<file path="src/rtl/tucanos_pkg.sv">
// Shared definitions for the Tucanos context table: process status encodings,
// watchdog event codes, the default OS entry address and the FSM state type.
package tucanos_pkg;

    // Per-process status, 2 bits each in process_status.
    typedef enum logic [1:0] {
        StatReady   = 2'b00,
        StatRunning = 2'b01,
        StatWaiting = 2'b10,
        StatHalted  = 2'b11
    } status_e;

    // Watchdog event codes carried in state_register[2:0].
    localparam logic [2:0] EV_QUANTUM_1 = 3'd1;
    localparam logic [2:0] EV_QUANTUM_2 = 3'd2;
    localparam logic [2:0] EV_QUANTUM_3 = 3'd3;
    localparam logic [2:0] EV_IO_WAIT   = 3'd4;
    localparam logic [2:0] EV_HALT      = 3'd5;

    localparam int unsigned DEFAULT_OS_ADDR = 256;

    typedef enum logic [1:0] {
        StIdle,
        StSave,
        StJumpOs,
        StRestore
    } ctx_state_e;

endpackage

</file>
<file path="src/rtl/tucanos_context_table_if.sv">
// Bundle of watchdog, OS and fetch-stage signals around the context table.
// master: the surrounding system (watchdog/CPU/OS) driving events and requests.
// slave:  the context table, returning PC loads and process bookkeeping.
interface tucanos_context_table_if #(
    parameter int unsigned PC_WIDTH   = 12,
    parameter int unsigned DATA_WIDTH = 32
);
    logic                  jump_enabler;
    logic [DATA_WIDTH-1:0] state_register;
    logic [PC_WIDTH-1:0]   program_counter;
    logic                  restore_request;
    logic [1:0]            restore_index;
    logic                  io_done;
    logic [1:0]            io_done_index;
    logic                  pc_load;
    logic [PC_WIDTH-1:0]   pc_target;
    logic [1:0]            current_process;
    logic [1:0]            next_hint;
    logic [5:0]            process_status;
    logic                  error;

    modport master (
        output jump_enabler, state_register, program_counter,
               restore_request, restore_index, io_done, io_done_index,
        input  pc_load, pc_target, current_process, next_hint, process_status, error
    );

    modport slave (
        input  jump_enabler, state_register, program_counter,
               restore_request, restore_index, io_done, io_done_index,
        output pc_load, pc_target, current_process, next_hint, process_status, error
    );
endinterface

</file>
<file path="src/rtl/tucanos_edge_detect.sv">
// One-bit rising-edge detector.
// Ports: clock, reset (async, active-high), level_i (sampled level),
//        rise_o (high while level_i is high and was low the previous cycle).
module tucanos_edge_detect (
    input  logic clock,
    input  logic reset,
    input  logic level_i,
    output logic rise_o
);
    logic prev_q;

    always_ff @(posedge clock or posedge reset) begin
        if (reset) prev_q <= 1'b0;
        else       prev_q <= level_i;
    end

    assign rise_o = level_i & ~prev_q;
endmodule

</file>
<file path="src/rtl/tucanos_context_table.sv">
// Process-context holder behind the Tucanos watchdog. Saves the interrupted
// process PC and status on a watchdog event, jumps to the OS, and later
// restores a ready process's saved PC on request.
// Ports: clock, reset (async, active-high), bus (slave side of
//        tucanos_context_table_if: watchdog/OS inputs, pc_load/pc_target to
//        fetch, current_process, next_hint, process_status, error).
module tucanos_context_table
    import tucanos_pkg::*;
#(
    parameter int unsigned         PC_WIDTH   = 12,
    parameter int unsigned         DATA_WIDTH = 32,
    parameter logic [PC_WIDTH-1:0] OS_ADDR    = PC_WIDTH'(DEFAULT_OS_ADDR)
) (
    input  logic                         clock,
    input  logic                         reset,
    tucanos_context_table_if.slave       bus
);
    ctx_state_e          state_q, state_d;
    logic [1:0]          cur_q, cur_d;
    logic [1:0]          hint_q, hint_d;
    logic                err_q, err_d;
    logic [PC_WIDTH-1:0] pc_lat_q, pc_lat_d;
    logic [2:0]          code_lat_q, code_lat_d;
    logic [1:0]          rst_idx_q, rst_idx_d;
    status_e             status_q [1:3];
    status_e             status_d [1:3];
    logic [PC_WIDTH-1:0] saved_pc_q [1:3];
    logic [PC_WIDTH-1:0] saved_pc_d [1:3];
    logic                event_rise;

    // Only the low three bits carry an event code.
    logic [DATA_WIDTH-4:0] unused_state_bits;
    assign unused_state_bits = bus.state_register[DATA_WIDTH-1:3];

    tucanos_edge_detect u_jump_edge (
        .clock   (clock),
        .reset   (reset),
        .level_i (bus.jump_enabler),
        .rise_o  (event_rise)
    );

    always_comb begin
        state_d    = state_q;
        cur_d      = cur_q;
        hint_d     = hint_q;
        err_d      = err_q;
        pc_lat_d   = pc_lat_q;
        code_lat_d = code_lat_q;
        rst_idx_d  = rst_idx_q;
        status_d   = status_q;
        saved_pc_d = saved_pc_q;

        // Applied first so a SAVE write to the same slot overrides it.
        if (bus.io_done && bus.io_done_index != 2'd0 &&
            status_q[bus.io_done_index] == StatWaiting) begin
            status_d[bus.io_done_index] = StatReady;
        end

        unique case (state_q)
            StIdle: begin
                if (event_rise) begin
                    // Any simultaneous restore is dropped; the OS re-issues it.
                    if (cur_q != 2'd0) begin
                        state_d    = StSave;
                        pc_lat_d   = bus.program_counter;
                        code_lat_d = bus.state_register[2:0];
                    end
                end else if (bus.restore_request) begin
                    if (bus.restore_index != 2'd0 &&
                        status_q[bus.restore_index] == StatReady) begin
                        state_d                     = StRestore;
                        rst_idx_d                   = bus.restore_index;
                        cur_d                       = bus.restore_index;
                        status_d[bus.restore_index] = StatRunning;
                    end else begin
                        err_d = 1'b1;
                    end
                end
            end
            StSave: begin
                saved_pc_d[cur_q] = pc_lat_q;
                case (code_lat_q)
                    EV_QUANTUM_1, EV_QUANTUM_2, EV_QUANTUM_3: begin
                        status_d[cur_q] = StatReady;
                        hint_d          = code_lat_q[1:0];
                    end
                    EV_IO_WAIT: status_d[cur_q] = StatWaiting;
                    EV_HALT:    status_d[cur_q] = StatHalted;
                    default:    status_d[cur_q] = StatReady;
                endcase
                cur_d   = 2'd0;
                state_d = StJumpOs;
            end
            StJumpOs:  state_d = StIdle;
            StRestore: state_d = StIdle;
            default:   state_d = StIdle;
        endcase
    end

    always_ff @(posedge clock or posedge reset) begin
        if (reset) begin
            state_q    <= StIdle;
            cur_q      <= 2'd0;
            hint_q     <= 2'd0;
            err_q      <= 1'b0;
            pc_lat_q   <= '0;
            code_lat_q <= 3'd0;
            rst_idx_q  <= 2'd0;
            for (int i = 1; i <= 3; i++) begin
                status_q[i]   <= StatReady;
                saved_pc_q[i] <= '0;
            end
        end else begin
            state_q    <= state_d;
            cur_q      <= cur_d;
            hint_q     <= hint_d;
            err_q      <= err_d;
            pc_lat_q   <= pc_lat_d;
            code_lat_q <= code_lat_d;
            rst_idx_q  <= rst_idx_d;
            status_q   <= status_d;
            saved_pc_q <= saved_pc_d;
        end
    end

    // pc_load is decoded from state, so it is a single cycle per load.
    always_comb begin
        bus.pc_load   = 1'b0;
        bus.pc_target = '0;
        unique case (state_q)
            StJumpOs: begin
                bus.pc_load   = 1'b1;
                bus.pc_target = OS_ADDR;
            end
            StRestore: begin
                bus.pc_load   = 1'b1;
                bus.pc_target = saved_pc_q[rst_idx_q];
            end
            default: ;
        endcase
    end

    assign bus.current_process = cur_q;
    assign bus.next_hint       = hint_q;
    assign bus.process_status  = {status_q[3], status_q[2], status_q[1]};
    assign bus.error           = err_q;

endmodule

</file>
<file path="src/flat_wrapper.sv">
// flat-port wrapper written by rule: the top's interface ports become plain ports
module tucanos_context_table_flat import tucanos_pkg::*;
#(
    parameter int unsigned         PC_WIDTH   = 12,
    parameter int unsigned         DATA_WIDTH = 32,
    parameter logic [PC_WIDTH-1:0] OS_ADDR    = PC_WIDTH'(DEFAULT_OS_ADDR)
)
  (clock, reset, bus_jump_enabler, bus_state_register, bus_program_counter, bus_restore_request, bus_restore_index, bus_io_done, bus_io_done_index, bus_pc_load, bus_pc_target, bus_current_process, bus_next_hint, bus_process_status, bus_error);
  tucanos_context_table_if #(.PC_WIDTH(PC_WIDTH), .DATA_WIDTH(DATA_WIDTH)) bus_i ();
  input  logic clock;
  input  logic reset;
  input wire logic [$bits(bus_i.jump_enabler)-1:0] bus_jump_enabler;
  input wire logic [$bits(bus_i.state_register)-1:0] bus_state_register;
  input wire logic [$bits(bus_i.program_counter)-1:0] bus_program_counter;
  input wire logic [$bits(bus_i.restore_request)-1:0] bus_restore_request;
  input wire logic [$bits(bus_i.restore_index)-1:0] bus_restore_index;
  input wire logic [$bits(bus_i.io_done)-1:0] bus_io_done;
  input wire logic [$bits(bus_i.io_done_index)-1:0] bus_io_done_index;
  output wire logic [$bits(bus_i.pc_load)-1:0] bus_pc_load;
  output wire logic [$bits(bus_i.pc_target)-1:0] bus_pc_target;
  output wire logic [$bits(bus_i.current_process)-1:0] bus_current_process;
  output wire logic [$bits(bus_i.next_hint)-1:0] bus_next_hint;
  output wire logic [$bits(bus_i.process_status)-1:0] bus_process_status;
  output wire logic [$bits(bus_i.error)-1:0] bus_error;
  assign bus_i.jump_enabler = bus_jump_enabler;
  assign bus_i.state_register = bus_state_register;
  assign bus_i.program_counter = bus_program_counter;
  assign bus_i.restore_request = bus_restore_request;
  assign bus_i.restore_index = bus_restore_index;
  assign bus_i.io_done = bus_io_done;
  assign bus_i.io_done_index = bus_io_done_index;
  assign bus_pc_load = bus_i.pc_load;
  assign bus_pc_target = bus_i.pc_target;
  assign bus_current_process = bus_i.current_process;
  assign bus_next_hint = bus_i.next_hint;
  assign bus_process_status = bus_i.process_status;
  assign bus_error = bus_i.error;
  tucanos_context_table #(.PC_WIDTH(PC_WIDTH), .DATA_WIDTH(DATA_WIDTH), .OS_ADDR(OS_ADDR)) u_core (.clock(clock), .reset(reset), .bus(bus_i));
endmodule
</file>
<file path="config.mk">
export PLATFORM = ihp-sg13g2
export DESIGN_NAME = tucanos_context_table_flat
export DESIGN_NICKNAME = d
export VERILOG_FILES = /design/src/rtl/tucanos_pkg.sv /design/src/rtl/tucanos_context_table_if.sv /design/src/rtl/tucanos_edge_detect.sv /design/src/rtl/tucanos_context_table.sv /design/src/flat_wrapper.sv
export SDC_FILE = /design/constraint.sdc
export NUM_CORES = 1
export LEC_CHECK = 0
export BUFFER_PORTS_ARGS = -buffer_cell sg13g2_buf_2
export CORE_AREA = 20 20 112 160
export CTS_CLUSTER_SIZE = 6
export DETAILED_ROUTE_END_ITERATION = 10
export DIE_AREA = 0 0 132 180
export PLACE_DENSITY = 0.71
export SYNTH_ARGS = -nofsm -noshare
export SYNTH_HDL_FRONTEND = slang
export SYNTH_SLANG_ARGS = --single-unit
</file>
<file path="constraint.sdc">
create_clock -name clock -period 2.3 [get_ports clock]
set_clock_uncertainty 0.05 [all_clocks]
set_input_delay 0 -clock clock [delete_from_list [all_inputs] [get_ports clock]]
set_output_delay 0 -clock clock [all_outputs]
set_load 0.03 [all_outputs]
</file>
==> results of run 1 <==
==> Yosys cell counts <==
cell       n  area, um^2
a21o_1     2       25.40
a21oi_1    2       18.14
a221oi_1   1       14.52
a22oi_1   14       151.9
and2_1     2       18.14
buf_1      4       29.03
buf_16     1       45.36
buf_2      3       27.22
buf_8      3       70.76
dfrbpq_1  67        3282
inv_1     10       54.43
mux2_1    59        1070
mux2_2     6       119.8
nand2_1   14       101.6
nand2b_1   5       45.36
nand3_1    7       63.50
nand3b_1   2       25.40
nand4_1    2       21.77
nor2_1    16       116.1
nor2_2     2       21.77
nor2b_1    5       45.36
nor3_1     2       18.14
nor4_2     1       21.77
o21ai_1    8       72.58
or2_1      1       9.072
or2_2      1       10.89
or3_1      1       12.70
or4_1      1       14.52
==> final timing paths <==
kind	to	slack (ps)
max	bus_pc_target[7]	680
min	u_core.u_jump_edge.prev_q	90
max reg2reg	u_core.bus.process_status[2]	710
min reg2reg	u_core.bus.error	240
max in group asynchronous	u_core.saved_pc_q[29]	1260
min in group asynchronous	u_core.pc_lat_q[7]	270
==> per-layer routing <==
layer,global-route usage [%],vias to the layer above,share of wire (%)
Metal4,0,0,2.8
Metal1,-,1126,-
Metal3,8.864,52,41
Metal2,17.13,1055,57
Metal5,0,-,0
==> layout make-up <==
class                   count  share of cell area [%]
multi-input cells         154                   29.57
clock inverters            13                   1.036
inverters                  10                  0.7970
repair buffers             95                   14.80
clock buffers              17                   5.739
flip-flops and latches     67                   48.06
==> worst max-delay path: stages (launching register included) <==
cell and delay, ps:
dfrbpq_1 310, nor2b_1 410, buf_1 220, a22oi_1 100, nor2_1 70, buf_2 130
==> cells by family after synthesis <==
logic type | synth area share [%]
flops | 59.38
mux | 21.53
simple gates | 9.880
compound gates | 5.111
buf+inv | 4.103
==> cell usage in the layout, fill, tap and decap left out <==
master | Yosys | layout
a21o_1 | 2 | 2
a21oi_1 | 2 | 2
a221oi_1 | 1 | 1
a22oi_1 | 14 | 14
and2_1 | 2 | 2
buf_1 | 4 | 22
buf_2 | 3 | 47
buf_4 | 0 | 1
buf_8 | 3 | 16
dfrbpq_1 | 67 | 67
dlygate4sd3_1 | 0 | 26
inv_1 | 10 | 23
mux2_1 | 59 | 59
mux2_2 | 6 | 6
nand2_1 | 14 | 14
nand2b_1 | 5 | 5
nand3_1 | 7 | 7
nand3b_1 | 2 | 2
nand4_1 | 2 | 2
nor2_1 | 16 | 16
nor2_2 | 2 | 2
nor2b_1 | 5 | 5
nor3_1 | 2 | 2
nor4_2 | 1 | 1
o21ai_1 | 8 | 8
or2_1 | 1 | 1
or2_2 | 1 | 1
or3_1 | 1 | 1
or4_1 | 1 | 1
==> report_power, final <==
group	internal [W]	switching [W]	total (W)
combinational	0.000580	0.000440	0.00102
clock	0.000541	0.000333	0.000874
sequential	0.00231	0.000276	0.00258
total	0.00343	0.00105	0.00448
==> flip-flops by register name, indices dropped and copies added (netlist names) <==
signal,flops
u_core.rst_idx_q,2
u_core.saved_pc_q,36
u_core.bus.current_process,2
u_core.u_jump_edge.prev_q,1
u_core.pc_lat_q,12
u_core.bus.error,1
u_core.bus.process_status,6
u_core.code_lat_q,3
u_core.state_q,2
u_core.bus.next_hint,2
==> stage by stage <==
stage          hold WS, ps  cell area (um^2)  total power, W
6_report             93.32              6829        0.004478
5_1_grt              73.82              6829        0.004682
4_1_cts              74.47              6829        0.004494
3_5_place_dp         50.28              5942        0.003580
3_3_place_gp         50.54              5942        0.003542
2_1_floorplan       -17.77              5528        0.003320
==> reports/results.ini, run 1 <==
[run_status]
status=finished with violations
violations=max-fanout violations

[worst_setup_path]
r2r-start=u_core.state_q[0]
critPathArrivalTime_ps=1570
crit_path_start=u_core.rst_idx_q[0]
path_max_fanout=8
setup.worst_path.end_class=output port
required_ps=2250
critPathLaunchType=flip-flop
r2r_cells=6
criticalPathCategory=flip-flop to output port

[floorplan]
tap_cells=0
die_y_um=180
start_util_pct=44.31
die_area_mm2=0.02376
core.rowCount=36
io_pins=77
die_w_um=132
fp.coreArea_mm2=0.01248

[clock_tree]
root_buffer=buf_4
cts_hold_buf=26
clkTransAtPathRegs_ps=30
clock_sinks=67
cts.repair.resized=0
cts_tree=built
cts-htree-levels=4
cts_setup_buffers=0
cts-buffers-inserted=17
clock_latency_ps=330
clockBufferDepth=2

[sta]
period_share_pct=70.34
hold_viol_final=0
max_slew.worst_pin.slew_ps=396.4
slew_violations=0
fin_crit_ps=1618
slew_headroom_pct=84.19
setup_viol=0
setup_slack_ps=682.2
setup_tns_ps=0
drv_fanout=1
grt_setup_unrepaired=no
fmax_mhz=618.1

[route]
drtAntennaViolNets=0
remaining_drc_errors=0
routed_wl_um=10220
num_vias=2233
dr.first_iter.drc_count=133
vias_per_cell=6.272
routedWlPerCell_um=28.72
wl_metal4_um=288
drtPass1Iterations=4
dr_wl_metal3_um=4142
wl_metal2_um=5794

[global_route]
antenna_found_initial=0
grt_pass1_vias=2402
grt_pass1_wl_um=16170
grt_overflow=0
grt_max_degree=17
grt_usage_pct=6.251

[final_layout]
synthToLayoutAreaGrowth_pct=23.53
fin_cells=356
seqCellArea_mm2=0.003282
post-route-util_pct=54.74
fillers=647
final_nets=398
antenna_cells=0
final_layout_size_suffix_gt1_share_pct=20.79
multiInputGateArea_mm2=0.002019

[placement]
routabilityCongestion=0.5064
preCtsSetupSlack_ps=847.2
placed_cells=300
port_buffers=47
dp_hpwl_um=7418

[power_and_ir_drop]
p_per_area_mw_per_mm2=655.7
p_leak_nw=405.8
ir_drop_v=0.008325

[min_path]
hp-start=bus_jump_enabler
min_path_type=input port to flip-flop
whs_path_depth=2

[synthesis]
avgSynthCellArea_um2=22.84
synthCells=242
ys_seq_area_share_pct=59.38
synth_nets=295
synth_cell_type_count=28
ys_seq_elements=67
ys_warn_count=1
syn_area_mm2=0.005528

[run]
maxCapViolCount=0

Note: power is estimated with default switching activity, not from simulation.
==> run 2: changes to the inputs <==
Settings changed: PLACE_DENSITY 0.71 to 0.73.
Clock period 2.3 ns to 1.47 ns, I/O delays scaled along.
==> reports/results.ini, run 2 (synthesis results as in run 1) <==
[run_status]
status=finished with violations
violations=max-fanout violations

[run]
maxCapViolCount=0  ; unchanged

[route]
drtAntennaViolNets=0  ; unchanged
top_layer=Metal5
routed_wl_um=10200  ; -0.20%
drtPass1Iterations=4  ; unchanged
wl_metal2_um=5888  ; +1.6%
num_vias=2174  ; -2.6%
routedWlPerCell_um=28.27  ; -1.6%
dr_wl_metal3_um=4086  ; -1.4%
wl_metal4_um=227  ; -21%
dr.first_iter.drc_count=65  ; -51%
vias_per_cell=6.022  ; -4.0%
remaining_drc_errors=0  ; unchanged

[global_route]
grt_pass1_vias=2305  ; -4.0%
grt_usage_pct=6.153  ; -0.097 points
grt_max_degree=17  ; unchanged
grt_overflow=0  ; unchanged
grt_pass1_wl_um=15840  ; -2.0%
antenna_found_initial=0  ; unchanged

[clock_tree]
clock_sinks=67  ; unchanged
cts.repair.resized=0  ; unchanged
cts_tree=built
root_buffer=buf_4
clock_latency_ps=330  ; about the same
cts-buffers-inserted=17  ; unchanged
clockBufferDepth=2  ; unchanged
cts-htree-levels=4  ; unchanged
clkTransAtPathRegs_ps=30  ; about the same

[worst_setup_path]
slowest_stage=dlygate4sd3_1
cp_cell_sequence=buf_1 -> nor3_1 -> nand2_1 -> o21ai_1 -> dlygate4sd3_1
cp_top_family=buffers and inverters
r2r_setup_slack_ps=70  ; -640 ps
path_max_fanout=8  ; unchanged
r2r-end=u_core.bus.process_status[2]
required_ps=1630  ; -620 ps
critPathLaunchType=flip-flop
worst-path-buf-inv=2  ; unchanged
r2r-start=u_core.state_q[1]
max_stage_delay_ps=390  ; -20 ps
r2r_cells=5  ; -1
criticalPathCategory=flip-flop to flip-flop
setup.worst_path.end_class=flip-flop
critPathArrivalTime_ps=1560  ; about the same

[floorplan]
start_util_pct=44.31  ; unchanged
core.rowCount=36  ; unchanged
tap_cells=0  ; unchanged
die_area_mm2=0.02376  ; unchanged
die_w_um=132  ; unchanged
io_pins=77  ; unchanged
die_y_um=180  ; unchanged
fp.coreArea_mm2=0.01248  ; unchanged

[sta]
slew_violations=0  ; unchanged
setup_viol=0  ; unchanged
hold_viol_final=0  ; unchanged
slew_headroom_pct=89.90  ; +5.7 points
setup_tns_ps=0  ; unchanged
fmax_mhz=716.7
fin_crit_ps=1395
period_share_pct=94.92
whs_ps=104.3  ; +11.00 ps
drv_fanout=1  ; unchanged
max_slew.worst_pin.slew_ps=253.2  ; -143.2 ps

[min_path]
min_path_type=input port to flip-flop
hp-start=bus_jump_enabler
whs_path_depth=2  ; unchanged
hold_end=u_core.u_jump_edge.prev_q

[placement]
placed_cells=303  ; +1.0%
routabilityCongestion=0.5061  ; about the same
dpl-instance-area_mm2=0.005971  ; +0.49%
port_buffers=47  ; unchanged
dp_hpwl_um=7353  ; -0.88%

[power_and_ir_drop]
p_total_w=0.007013  ; +57%
p_leak_nw=398.9  ; -1.7%
p_per_area_mw_per_mm2=1019  ; +55%
ir_drop_v=0.01020  ; +23%

[final_layout]
final_common_cell=dfrbpq_1
stdcell_area_mm2=0.006880  ; +0.74%
final_cell_mix=dfrbpq_1 (67), mux2_1 (59), buf_2 (51)
final_layout_size_suffix_gt1_share_pct=21.88  ; +1.1 points
largest_reg_flops=36  ; unchanged
antenna_cells=0  ; unchanged
synthToLayoutAreaGrowth_pct=24.45
fillers=670  ; +3.6%
largest_register=u_core.saved_pc_q
fin_cells=361  ; +1.4%
final_nets=403  ; +1.3%

## run 2: power by group
| group | switching [W] | total, W | internal, W |
|---|---|---|---|
| combinational | 0.000700 | 0.00162 | 0.000921 |
| sequential | 0.000421 | 0.00403 | 0.00361 |
| clock | 0.000514 | 0.00136 | 0.000845 |
| total | 0.00164 | 0.00701 | 0.00538 |
## run 2: timing repair
| action | CTS | global route |
|---|---|---|
| endpoints found under the hold margin | 31 | 0 |
| hold buffers | 26 | 0 |
| setup buffers | 0 | 2 |
| endpoints found under the setup margin | 0 | 1 |
## run 2: per-stage QoR
stage / setup WS (ps) / utilization, %
detailed placement: 254.8 / 47.86
global placement: 256.4 / 47.86
finish: 74.67 / 55.15
floorplan: 41.16 / -
CTS: 76.95 / 54.97
global route: -19.84 / 55.15
## run 2: area by class of cell
class | instances | area, um^2 | area share (%)
multi-input cells | 154 | 2019 | 29.35
flip-flops and latches | 67 | 3282 | 47.71
clock inverters | 13 | 70.76 | 1.028
repair buffers | 100 | 1061 | 15.43
inverters | 10 | 54.43 | 0.7911
clock buffers | 17 | 391.9 | 5.696
## run 2: worst max-delay path by stage
stage / start / cells after the start / to
after floorplan: reset / 1 / u_core.bus.current_process[0]
after CTS: u_core.state_q[0] / 6 / u_core.bus.process_status[2]
after detailed placement: u_core.state_q[0] / 4 / u_core.saved_pc_q[18]
after global placement: u_core.state_q[0] / 4 / u_core.saved_pc_q[20]
after global routing: u_core.state_q[1] / 5 / u_core.bus.process_status[2]
final: u_core.state_q[1] / 5 / u_core.bus.process_status[2]
## run 2: routing by layer
layer   vias up  global-route usage, %
Metal5        -                      0
Metal3       33                  8.716
Metal4        2                      0
Metal1     1141                      -
Metal2      998                  16.88
==> run 3: changes to the inputs <==
Settings changed: CORE_AREA 20 20 112 160 to 20 20 178 103, DIE_AREA 0 0 132 180 to 0 0 198 123, PLACE_DENSITY 0.73 to 0.74.
==> reports/results.ini, run 3 (synthesis results as in run 1) <==
[worst_setup_path]
cp_cell_sequence=nor2b_1 -> buf_1 -> a22oi_1 -> nor2_1 -> buf_2
slowest_stage=dfrbpq_1
critPathArrivalTime_ps=1310  ; -250 ps
path_max_fanout=8  ; unchanged
max_stage_delay_ps=310  ; -80 ps
criticalPathCategory=flip-flop to output port
required_ps=1420  ; -210 ps
setup.worst_path.end_class=output port
r2r_setup_slack_ps=210  ; +140 ps
critPathLaunchType=flip-flop

[sta]
drv_fanout=1  ; unchanged
whs_ps=13.34  ; -90.98 ps
setup_tns_ps=0  ; unchanged
slew_violations=0  ; unchanged
fmax_mhz=736.4  ; +2.8%
max_slew.worst_pin.slew_ps=279.4  ; +26.19 ps
period_share_pct=92.38  ; -2.5 points
fin_crit_ps=1358  ; -37.35 ps
slew_headroom_pct=88.86  ; -1.0 points
grt_setup_unrepaired=no
setup_viol=0  ; unchanged
hold_viol_final=0  ; unchanged

[floorplan]
io_pins=77  ; unchanged
die_y_um=123  ; -32%
tap_cells=0  ; unchanged
start_util_pct=44.24  ; -0.077 points
die_area_mm2=0.02435  ; +2.5%
core.rowCount=21  ; -42%
die_w_um=198  ; +50%
fp.coreArea_mm2=0.01250  ; +0.17%

[clock_tree]
clock_latency_ps=290  ; -40 ps
cts_setup_buffers=0  ; unchanged
cts_tree=built
cts-buffers-inserted=17  ; unchanged
clock_sinks=67  ; unchanged
cts-htree-levels=4  ; unchanged
clockBufferDepth=2  ; unchanged
root_buffer=buf_8
clkTransAtPathRegs_ps=30  ; about the same

[power_and_ir_drop]
combPwrFrac_pct=19.8  ; -3.3 points
p_seq_share_pct=51.0  ; -6.5 points
p_sw_share_pct=22.40  ; -0.92 points
ir_drop_v=0.007188  ; -30%
p_leak_nw=392.8  ; -1.5%
p_total_w=0.007941  ; +13%
p_per_area_mw_per_mm2=1105  ; +8.4%
p_switching_w=0.001779  ; +8.8%
pwr-share-clk_pct=29.3  ; +9.9 points
internal-power_w=0.006162  ; +15%

[global_route]
grt_max_degree=17  ; unchanged
busiest_layer=Metal2
grt_usage_pct=5.944  ; -0.21 points
grtUsagemetal4_pct=0  ; unchanged
use_metal2_pct=12.74  ; -4.1 points
grt_use_metal3_pct=11.16  ; +2.4 points
grt_overflow=0  ; unchanged
grt_pass1_wl_um=16080  ; +1.5%
grt_pass1_vias=2368  ; +2.7%
antenna_found_initial=0  ; unchanged

[route]
routed_wl_um=10380  ; +1.7%
remaining_drc_errors=0  ; unchanged
vias_per_cell=6.000  ; -0.37%
drtAntennaViolNets=0  ; unchanged
dr.first_iter.drc_count=72  ; +11%
num_vias=2148  ; -1.2%
routedWlPerCell_um=28.98  ; +2.5%
drtPass1Iterations=4  ; unchanged

[final_layout]
final_layout_size_suffix_gt1_share_pct=21.51  ; -0.38 points
final_common_cell=dfrbpq_1
final_cell_mix=dfrbpq_1 (67), mux2_1 (59), buf_2 (49)
fillers=633  ; -5.5%
fin_cells=358  ; -0.83%
synthToLayoutAreaGrowth_pct=29.96
antenna_cells=0  ; unchanged
stdcell_area_mm2=0.007185  ; +4.4%
largest_register=u_core.saved_pc_q
largest_reg_flops=36  ; unchanged
final_nets=400  ; -0.74%

[run_status]
violations=max-fanout violations
status=finished with violations

[placement]
dpl-instance-area_mm2=0.005989  ; +0.30%
placed_cells=305  ; +0.66%
port_buffers=47  ; unchanged
routabilityCongestion=0.5175  ; +2.3%
dp_hpwl_um=7582  ; +3.1%

[run]
maxCapViolCount=0  ; unchanged

[min_path]
min_path_type=input port to async pin

-- run 3: through the flow --
| step | setup slack (ps) | util (%) |
|---|---|---|
| after global routing | 0.9401 | 57.49 |
| final | 112.0 | 57.49 |
| after global placement | 221.8 | 47.92 |
| after detailed placement | 192.2 | 47.92 |
| after CTS | 75.12 | 57.49 |
| after floorplan | 41.16 | - |
-- run 3: worst paths after layout --
check / from / to / depth (start not counted)
min: reset / u_core.bus.error / 2
max: u_core.rst_idx_q[0] / bus_pc_target[6] / 5
min in group clock: bus_restore_index[1] / u_core.bus.process_status[0] / 4
max in group asynchronous: reset / u_core.saved_pc_q[33] / 4
max reg2reg: u_core.bus.current_process[1] / u_core.pc_lat_q[9] / 4
min reg2reg: u_core.bus.error / u_core.bus.error / 1
-- run 3: timing repair --
item	4_1_cts	5_1_grt
hold buffers	23	0
resized for setup	0	0
endpoints found under the hold margin	24	0
-- run 3: power by group through the flow --
stage	clock, W	combinational, W	sequential [W]
3_5_place_dp	0	0.00153	0.00407
2_1_floorplan	0	0.00117	0.00402
5_1_grt	0.00244	0.00170	0.00412
6_report	0.00232	0.00157	0.00405
3_3_place_gp	0	0.00150	0.00406
4_1_cts	0.00236	0.00158	0.00406
-- run 3: area by class of cell --
type	count	area [um^2]	area share, %
Sequential cell	67	3282	45.68
Multi-Input combinational cell	154	2019	28.11
Timing Repair Buffer	97	1009	14.04
Clock buffer	17	749.3	10.43
Clock inverter	13	70.76	0.9848
Inverter	10	54.43	0.7576
-- run 3: critical path, delay by kind of cell, from the launching register on --
kind / cells / cell delay, ps
buffers and inverters: 2 / 310
DFF: 1 / 310
AOI/OAI and AO/OA: 1 / 140
and+or+nand+nor: 2 / 250
-- run 3: metal layers --
layer / routed length (um) / share of wire, % / up-vias
Metal1: - / - / 1137
Metal4: 82 / 0.79 / 0
Metal5: 0 / 0 / -
Metal2: 5016 / 48 / 986
Metal3: 5276 / 51 / 25
